`config.mk`:
```
export PLATFORM = ihp-sg13g2
export DESIGN_NAME = pipelined_multiplier
export DESIGN_NICKNAME = d
export VERILOG_FILES = /design/src/rtl/pipelined_multiplier.sv
export SDC_FILE = /design/constraint.sdc
export NUM_CORES = 1
export LEC_CHECK = 0
export BUFFER_PORTS_ARGS = -buffer_cell sg13g2_buf_2
export CAP_MARGIN = 5
export CORE_ASPECT_RATIO = 1.75
export CORE_UTILIZATION = 40
export DETAILED_ROUTE_END_ITERATION = 6
export PLACE_DENSITY_LB_ADDON = 0.05
export SETUP_SLACK_MARGIN = 0.4
export SYNTH_ARGS = -nofsm -noshare
export SYNTH_HDL_FRONTEND = slang
export SYNTH_SLANG_ARGS = --single-unit
```
`constraint.sdc`:
```
create_clock -name clk -period 8.8 [get_ports clk]
set_input_delay 0.88 -clock clk [delete_from_list [all_inputs] [get_ports clk]]
set_output_delay 0.88 -clock clk [all_outputs]
set_load 0.01 [all_outputs]
```
`src/rtl/pipelined_multiplier.sv`:
```
// Unsigned DATA_LEN x DATA_LEN multiplier returning the low DATA_LEN bits of
// the product. The multiplier b is cut into PIPELINE_STAGE slices; each stage
// adds one shifted partial product to a running accumulator. Stage 0 is purely
// combinational from the inputs, every later stage ends in a register, so the
// register latency is PIPELINE_STAGE-1. There is no handshake: a new operand
// pair is accepted every cycle and result is simply sampled after the latency.
module pipelined_multiplier #(
   parameter int DATA_LEN       = 32,
   parameter int PIPELINE_STAGE = 2
) (
   input  logic                clk,
   input  logic                reset,
   input  logic [DATA_LEN-1:0] a,
   input  logic [DATA_LEN-1:0] b,
   output logic [DATA_LEN-1:0] result
);

   // Slice width rounds up, so the last slice may be narrower or even empty;
   // an empty slice shifts its partial product entirely out of the result.
   localparam int SLICE_W  = (DATA_LEN + PIPELINE_STAGE - 1) / PIPELINE_STAGE;
   localparam int NUM_REGS = PIPELINE_STAGE - 1;

   function automatic logic [DATA_LEN-1:0] low_mask();
      logic [DATA_LEN-1:0] m;
      for (int i = 0; i < DATA_LEN; i++) begin
         m[i] = (i < SLICE_W);
      end
      return m;
   endfunction

   localparam logic [DATA_LEN-1:0] SLICE_MASK = low_mask();

   logic [DATA_LEN-1:0] acc0;

   // Stage 0: partial product of a with the lowest slice of b.
   always_comb begin
      acc0 = a * (b & SLICE_MASK);
   end

   if (NUM_REGS == 0) begin : g_comb
      assign result = acc0;
   end else begin : g_pipe
      // Slices of b not consumed yet, aligned so the next slice sits at bit 0.
      logic [DATA_LEN-1:0] brem0;
      assign brem0 = b >> SLICE_W;

      for (genvar k = 1; k <= NUM_REGS; k++) begin : g_stage
         logic [DATA_LEN-1:0] acc_in;
         logic [DATA_LEN-1:0] a_in;
         logic [DATA_LEN-1:0] brem_in;
         logic [DATA_LEN-1:0] acc_q;

         if (k == 1) begin : g_src
            assign acc_in  = acc0;
            assign a_in    = a;
            assign brem_in = brem0;
         end else begin : g_src
            assign acc_in  = g_stage[k-1].acc_q;
            assign a_in    = g_stage[k-1].g_fwd.a_q;
            assign brem_in = g_stage[k-1].g_fwd.brem_q;
         end

         // Accumulate slice k of b, weighted by its bit position.
         always_ff @(posedge clk) begin
            if (!reset) begin
               acc_q <= '0;
            end else begin
               acc_q <= acc_in + ((a_in * (brem_in & SLICE_MASK)) << (k * SLICE_W));
            end
         end

         // The operands only travel on while a later stage still needs them.
         if (k < NUM_REGS) begin : g_fwd
            logic [DATA_LEN-1:0] a_q;
            logic [DATA_LEN-1:0] brem_q;

            // Forward a and the remaining b slices alongside the accumulator.
            always_ff @(posedge clk) begin
               if (!reset) begin
                  a_q    <= '0;
                  brem_q <= '0;
               end else begin
                  a_q    <= a_in;
                  brem_q <= brem_in >> SLICE_W;
               end
            end
         end
      end

      assign result = g_stage[NUM_REGS].acc_q;
   end

endmodule

```
Yosys cells after proc, flatten, opt, wreduce, memory -nomap -nowiden

Index checks and enable logic that the tools add are counted.

Bitwise gates (word level): 0
Shift operators: 0
Div/mod/pow operators: 0
Reduce and logical (&&, ||, !) cells: 0
Order comparisons: 0
Equal/unequal tests: 0
$mul: 2
Muxes and demuxes: 0
Add/subtract/negate cells: 1

Operators with widths:

| operator                     | count |
|---|---|
| adder 32 bit                 | 1 |
| multiplier 32 x 16 -> 16 bit | 1 |
| multiplier 32 x 16 -> 32 bit | 1 |

Memories kept: 0
Word-level logic and storage cells: 4
RAM bits: 0
Bits in latches: 0
Register bits: 32
Input port bits: 66
Bits in read-only memories: 0

Longest topological paths before layout

Gate-level depths: netlist of run 1.

Word-level depth: 2
Depth in mapped cells: 36
Gate-level depth less buffers: 26

Least setup slack after synthesis of run 1

Ideal clock, no wire load.

Path type: input port to flip-flop
Start point: input a[0]
End point: register g_pipe.g_stage[1].acc_q[30], in the netlist result[30]
Stages: 32
Path buffers: 6
Library setup time: 0.126 ns
Slack: 4.229 ns
Arrival time: 4.445 ns
Path through: buf_8 > buf_8 > nand4_1 > and2_1 > a21oi_2 > xor2_1 > xnor2_1 > buf_8 > xor2_1 > xnor2_1 > buf_4 > mux2_1 > nor4_1 > xnor2_1 > xnor2_1 > xnor2_1 > xnor2_1 > xnor2_1 > nand2_1 > a22oi_1 > o21ai_1 > buf_2 > or3_2 > nor3_1 > or4_1 > or3_1 > buf_4 > a21oi_2 > o21ai_1 > a21oi_2 > or3_1 > a21oi_1

Longest elaborated chain between the ends: 2
Elaborated cells on any way between the ends: 3
Those cells by class: add/sub (1); mul (2)

RTL lines:

| element                                                                             | RTL line | RTL |
|---|---|---|
| start: declaration                                                                  | 13       | `input logic [DATA_LEN-1:0] a,` |
| multiplier 32 x 16 -> 32 bit / multiplier 32 x 16 -> 16 bit (equally long branches) | 37, 68   |  |
| adder 32 bit (*)                                                                    | 68       | `acc_q <= acc_in + ((a_in * (brem_in & SLICE_MASK)) << (k * SLICE_W));` |
| end signal: assignment                                                              | 68       |  |
| end: declaration                                                                    | 51       | `logic [DATA_LEN-1:0] acc_q;` |

Every way passes the cells marked *; elsewhere a longest branch is shown, timed or not.
A chain may end at the register's enable or synchronous reset.

Worst setup path in the final report of run 1

Start point: input a[6]
End point: register g_pipe.g_stage[1].acc_q[30], in the netlist result[30]

Same word-level chain as after synthesis.

==> flow_summary.ini, run 1 <==
[placement]
placed_cells_incl_taps = 3916
portBuffers = 97
hpwl_um = 88900
place_congestion = 0.483

[status]
status = complete, no violations

[setup_path]
path_max_fanout = 8
critPathMaxStageDelay_ns = 0.33
worstSetupPathType = in -> reg
crit_required_ns = 8.85
crit_path_end_kind = flip-flop
start_kind = input port
cp_common_cell = xnor2_1
cp_slowest_cell = nor3_1
arrival_ns = 5.77

[synth]
syn_inst = 3955
synth_top_area_share_pct = 23.6
synthTopCellsByCount = nand2_1, xnor2_1, o21ai_1, nor2_1, buf_1
synth.area.top_cells = xnor2_1, nand2_1, o21ai_1, xor2_1, nor2_1
synthDistinctLibCells = 39
yosysMostFrequentCell = nand2_1
ys_warn_count = 1
syn_area_per_cell_um2 = 10.6
synthDominantAreaCellType = xnor2_1
ys_seq_area_share_pct = 3.74
ys_seq_elements = 32
synth_area_um2 = 41900
synthFlopType = dfrbpq_1

[timing]
setup_viol = 0
fin_crit_ns = 5.72
fin_crit_sh_pct = 65.0
clock.fmax_mhz = 175
rsz0062_at_grt = no
worst_pin_slew_ns = 0.562
finalHoldViolations = 0
final.setup.tns_ns = 0
drv_fanout = 0
drv_slew = 0
slew_headroom_pct = 77.6

[finish]
nets = 3993
syn_to_final_growth_pct = -2.53
drive_above_1_share_pct = 3.62
num_antenna_cells = 0
largest_reg_flops = 32
finalNonFillerCells = 3925
n_fill_cell = 7290
finish.utilization_pct = 39.5

[routing]
drtAntennaViolNets = 0
vias = 24000
drcViolationCount = 0
routed_via_density = 6.11
dr.pass1.iters = 5
post_drt_wl_per_cell_um = 26.1
route.final.wire_length_um = 102000
drtIter0Drc = 1460

[die]
die_area_um2 = 130000
die_w_um = 280
die_h_um = 463
initial_utilization_pct = 40.5
boundaryPins = 98
rows = 112
well_tap_count = 0
core_um2 = 103000

[grt]
use_metal4_pct = 0.162
grt_use_metal2_pct = 27.9
grt_max_degree = 9
antenna_found_initial = 0
grt_overflow = 0
grt.total_usage_pct = 10.1
grt_pass1_wl_um = 153000
first_global_vias = 22100
grt-busiest-layer = Metal2
metal3_usage_pct = 13.5

[cts]
clock_sinks = 32
hold_buffers = 0
cts_max_level = 3
clock_path_buffers = 2
post_cts_resized = 0
cts_buffers = 9
cts_setup_buffers = 0
clock-root-buffer = buf_16
cts.clk_slew.worst_paths_ns = 0.02
cts_tree = built

[job]
maxCapViolCount = 0

[min_path]
hp-class = in -> reg
hp-start = reset
whs_path_depth = 2
worstHoldEndpoint = result[28]
[worst max-delay path: cells and delay by family]
family	cells	cell delay (ns)
xor gates and xnor gates	7	1.50
AOI/OAI and AO/OA	10	1.35
and+or+nand+nor	8	1.45
buffers and inverters	3	0.57
[cells by family after synthesis]
| logic type | synth area share [%] |
|---|---|
| simple gates | 34.6 |
| xor+xnor | 31.0 |
| compound gates | 19.0 |
| buf+inv | 10.8 |
| flops | 3.74 |
| mux | 0.909 |
| other cells | 0.0173 |
[per-stage QoR]
stage,instance area (um2),hold slack [ns],setup WS [ns]
floorplan,42100,0.970,4.23
global placement,40400,1.05,2.83
detailed placement,40400,1.04,2.86
CTS,40800,0.803,3.08
global route,40800,0.811,2.54
finish,40800,0.862,3.08
[worst max-delay path by stage]
stage          startpoint         end  cells after the start
2_1_floorplan        a[0]  result[30]                     32
3_3_place_gp         a[3]  result[31]                     31
3_5_place_dp         a[6]  result[30]                     28
4_1_cts              a[3]  result[31]                     31
5_1_grt              a[3]  result[31]                     31
6_report             a[6]  result[30]                     28
[routing by layer]
metal / vias up / wire length [um]
Metal4: 0 / 5340
Metal2: 10600 / 59600
Metal5: - / 0
Metal1: 12700 / -
Metal3: 641 / 37300
[cell type report]
type | count | area (um2) | area share (%)
multi-input cells | 3463 | 35800 | 87.7
repair buffers | 294 | 2310 | 5.65
flip-flops and latches | 32 | 1570 | 3.84
clock buffers | 9 | 408 | 0.999
inverters | 95 | 523 | 1.28
tie cells | 32 | 232 | 0.569
[layout by cell type, fill, tap and decap left out]
| cell | synthesis | final |
|---|---|---|
| a21o_1 | 97 | 97 |
| a21oi_1 | 185 | 185 |
| a21oi_2 | 9 | 9 |
| a221oi_1 | 43 | 43 |
| a22oi_1 | 72 | 72 |
| and2_1 | 167 | 167 |
| and3_1 | 21 | 21 |
| and3_2 | 1 | 1 |
| and4_1 | 8 | 8 |
| buf_1 | 216 | 197 |
| buf_16 | 7 | 9 |
| buf_2 | 57 | 97 |
| dfrbpq_1 | 32 | 32 |
| inv_1 | 92 | 92 |
| inv_2 | 3 | 3 |
| mux2_1 | 21 | 21 |
| nand2_1 | 755 | 755 |
| nand2_2 | 16 | 16 |
| nand2b_1 | 81 | 81 |
| nand3_1 | 75 | 75 |
| nand3b_1 | 11 | 11 |
| nand4_1 | 51 | 51 |
| nor2_1 | 281 | 281 |
| nor2_2 | 4 | 4 |
| nor2b_1 | 59 | 59 |
| nor2b_2 | 1 | 1 |
| nor3_1 | 42 | 42 |
| nor4_1 | 15 | 15 |
| nor4_2 | 1 | 1 |
| o21ai_1 | 387 | 387 |
| or2_1 | 138 | 138 |
| or3_1 | 22 | 22 |
| or3_2 | 1 | 1 |
| or4_1 | 5 | 5 |
| tiehi | 1 | 32 |
| xnor2_1 | 682 | 682 |
| xor2_1 | 212 | 212 |
Power of run 1 is left out: the tool's default activity adds up to more than one toggle a clock period on the data nets, which glitch-free logic cannot reach.
==> run 2, diff against run 1 <==
clock period = 5.8 ns   (was 8.8 ns; I/O delays follow)
==> flow_summary.ini, run 2 (synthesis results as in run 1) <==
[cts]
cts_tree = built
cts.clk_slew.worst_paths_ns = 0.02
clock-root-buffer = buf_16
clock_sinks = 32
cts_buffers = 9
cts_max_level = 3
clock_path_buffers = 2
hold_buffers = 0

[finish]
nets = 4073
layout_commonest_cell = nand2_1
multi_input_area_um2 = 35900
layout_common_cells = nand2_1, xnor2_1, o21ai_1
num_antenna_cells = 0
finish.utilization_pct = 40.3
syn_to_final_growth_pct = -0.571
drive_above_1_share_pct = 4.82
finalNonFillerCells = 4005
n_fill_cell = 7260
largest_reg_flops = 32
seqCellArea_um2 = 1570

[setup_path]
start_kind = input port
cp_slowest_cell = xor2_1
worstSetupPathType = in -> reg
arrival_ns = 5.13
path_max_fanout = 8
critPathMaxStageDelay_ns = 0.21
crit_path_end_kind = flip-flop
crit_required_ns = 5.85
path_buf_inv = 8
cp_common_cell = o21ai_1
critical_path.top_delay_family = compound AO/OA/AOI/OAI gates
cp-startpoint = a[1]

[timing]
timing.hold.ws_ns = 0.570
final.setup.tns_ns = 0
slew_headroom_pct = 78.0
drv_slew = 0
finalHoldViolations = 0
rsz0062_at_grt = yes
setup_viol = 0
worst_pin_slew_ns = 0.550
fin_crit_sh_pct = 87.6
clock.fmax_mhz = 197
drv_fanout = 0
fin_crit_ns = 5.08

[routing]
drtIter0Drc = 1406
post_drt_wl_per_cell_um = 26.2
routed_via_density = 6.07
dr.pass1.iters = 5
route.final.wire_length_um = 105000
vias = 24300
drtAntennaViolNets = 0
drcViolationCount = 0

[die]
rows = 112
initial_utilization_pct = 40.5
core_um2 = 103000
die_h_um = 463
boundaryPins = 98
die_w_um = 280
well_tap_count = 0
die_area_um2 = 130000

[grt]
grt.total_usage_pct = 10.3
antenna_found_initial = 0
grt_max_degree = 9
grt_overflow = 0
first_global_vias = 22300
grt_pass1_wl_um = 155000

[min_path]
hp-start = reset
worstHoldEndpoint = result[28]
hp-class = in -> reg
whs_path_depth = 2

[job]
maxCapViolCount = 0

[placement]
place_congestion = 0.479
hpwl_um = 91300
portBuffers = 97
placed_cells_incl_taps = 3936

[status]
status = complete, no violations
==> run 2: cell types whose count changed in the layout (fill, tap and decap cells not counted), moves of 2 or more <==
cell     change
a21oi_1      -2
a21oi_2      +2
buf_1       +37
buf_2       +33
buf_4        +3
buf_8        +7
nor2_1       -3
nor2_2       +3
==> run 2: per-stage QoR <==
stage                     instance area, um2  worst slack [ns]
final                                  41700             0.721
after floorplan                        42100              1.53
after global placement                 40600             0.367
after detailed placement               40600             0.319
after global routing                   41700             0.383
after CTS                              41000             0.532
==> run 2: area by class of cell <==
type / instances / area share (%)
Clock buffer: 9 / 0.980
Inverter: 95 / 1.25
Multi-Input combinational cell: 3463 / 86.0
Sequential cell: 32 / 3.76
Tie cell: 32 / 0.557
Timing Repair Buffer: 374 / 7.41
==> run 2: how the worst max path moves through the flow <==
| stage | to | slack [ns] | cells after the start |
|---|---|---|---|
| finish | result[31] | 0.72 | 34 |
| global placement | result[31] | 0.37 | 31 |
| global route | result[31] | 0.38 | 34 |
| detailed placement | result[31] | 0.32 | 31 |
| floorplan | result[30] | 1.53 | 32 |
| CTS | result[31] | 0.53 | 31 |
==> run 2: what timing repair did <==
action                     4_1_cts  5_1_grt
gates resized for setup          0       16
setup buffers                    0       60
setup endpoints to repair        0        6
==> run 2: layer usage <==
metal   global-route usage, %  vias up  wire length, um
Metal5                      0        -                9
Metal4                  0.210        4             6180
Metal3                   13.8      708            38300
Metal2                   28.5    10800            60600
Metal1                      -    12900                -
Power of run 2 is left out for the same reason.
==> run 3, diff against run 2 <==
CORE_ASPECT_RATIO = not set   (was 1.75)
==> flow_summary.ini, run 3 (synthesis results as in run 1) <==
[status]
status = complete, no violations

[timing]
worst_pin_slew_ns = 0.455
drv_slew = 0
drv_fanout = 0
finalHoldViolations = 0
slew_headroom_pct = 81.9
fin_crit_sh_pct = 86.3
setup_viol = 0
rsz0062_at_grt = yes
clock.fmax_mhz = 200
final.setup.tns_ns = 0
fin_crit_ns = 5.00

[cts]
cts_max_level = 3
cts_buffers = 9
clock-root-buffer = buf_16
cts_tree = built
clock_path_buffers = 2
cts.clk_slew.worst_paths_ns = 0.02
hold_buffers = 0
clock_sinks = 32

[placement]
portBuffers = 97
hpwl_um = 86800
place_congestion = 0.495

[grt]
grt.total_usage_pct = 9.86
antenna_found_initial = 0
first_global_vias = 23400
grt_overflow = 0
grt_pass1_wl_um = 152000
grt_max_degree = 9

[die]
boundaryPins = 98
die_h_um = 359
initial_utilization_pct = 40.4
die_w_um = 359
core_um2 = 104000
well_tap_count = 0
rows = 85
die_area_um2 = 129000

[setup_path]
crit_required_ns = 5.85
path_max_fanout = 8
critPathMaxStageDelay_ns = 0.40
start_kind = input port
worstSetupPathType = in -> reg
crit_path_end_kind = flip-flop
cp_slowest_cell = a221oi_1
arrival_ns = 5.05

[routing]
metal3WireLength_um = 50000
dr.pass1.iters = 5
vias = 24100
post_drt_wl_per_cell_um = 25.1
route.final.wire_length_um = 99800
drtIter0Drc = 1087
routed_via_density = 6.06
metal2_length_um = 47300
wl_metal4_um = 2450
drcViolationCount = 0
drtAntennaViolNets = 0

[finish]
syn_to_final_growth_pct = -0.987
drive_above_1_share_pct = 4.47
num_antenna_cells = 0
layout_common_cells = nand2_1, xnor2_1, o21ai_1
largest_reg_flops = 32
nets = 4052
layout_commonest_cell = nand2_1
n_fill_cell = 7057

[job]
maxCapViolCount = 0

[min_path]
hp-class = in -> reg
## run 3: final timing paths
check | start | end | slack, ns | cells after the start
worst min-delay path | reset | result[28] | 0.61 | 2
worst max-delay path | a[3] | result[31] | 0.80 | 30
## run 3: worst max-delay path: cells and delay by family
kind	cells	cell delay (ns)
compound gates	11	1.70
xor+xnor	6	1.07
buf+inv	5	0.79
simple gates	8	0.92
## run 3: layout make-up
type / instances / area (um2) / share of cell area [%]
tie cells: 32 / 232 / 0.560
inverters: 95 / 523 / 1.26
flip-flops and latches: 32 / 1570 / 3.78
repair buffers: 353 / 2920 / 7.04
multi-input cells: 3463 / 35800 / 86.4
clock buffers: 9 / 408 / 0.984
## run 3: timing repair
item                       4_1_cts  5_1_grt
setup endpoints to repair        0        5
resized for setup                0       11
setup buffers                    0       44
## run 3: metal layers
| metal | part of all wire (%) | track usage, % |
|---|---|---|
| Metal3 | 50 | 18.3 |
| Metal5 | 0.0060 | 0 |
| Metal2 | 47 | 21.2 |
| Metal4 | 2.5 | 0.0525 |
## run 3: metrics by stage
stage | worst slack (ns) | cell area (um2) | hold WS, ns | cells | util (%)
3_3_place_gp | 0.500 | 40600 | 0.786 | 3931 | 39.1
5_1_grt | 0.367 | 41500 | 0.573 | 3984 | 40.0
4_1_cts | 0.651 | 41000 | 0.572 | 3940 | 39.5
2_1_floorplan | 1.53 | 42100 | 0.670 | 3986 | -
6_report | 0.796 | 41500 | 0.605 | 3984 | 40.0
3_5_place_dp | 0.445 | 40600 | 0.786 | 3931 | 39.1
Power of run 3 is left out for the same reason.
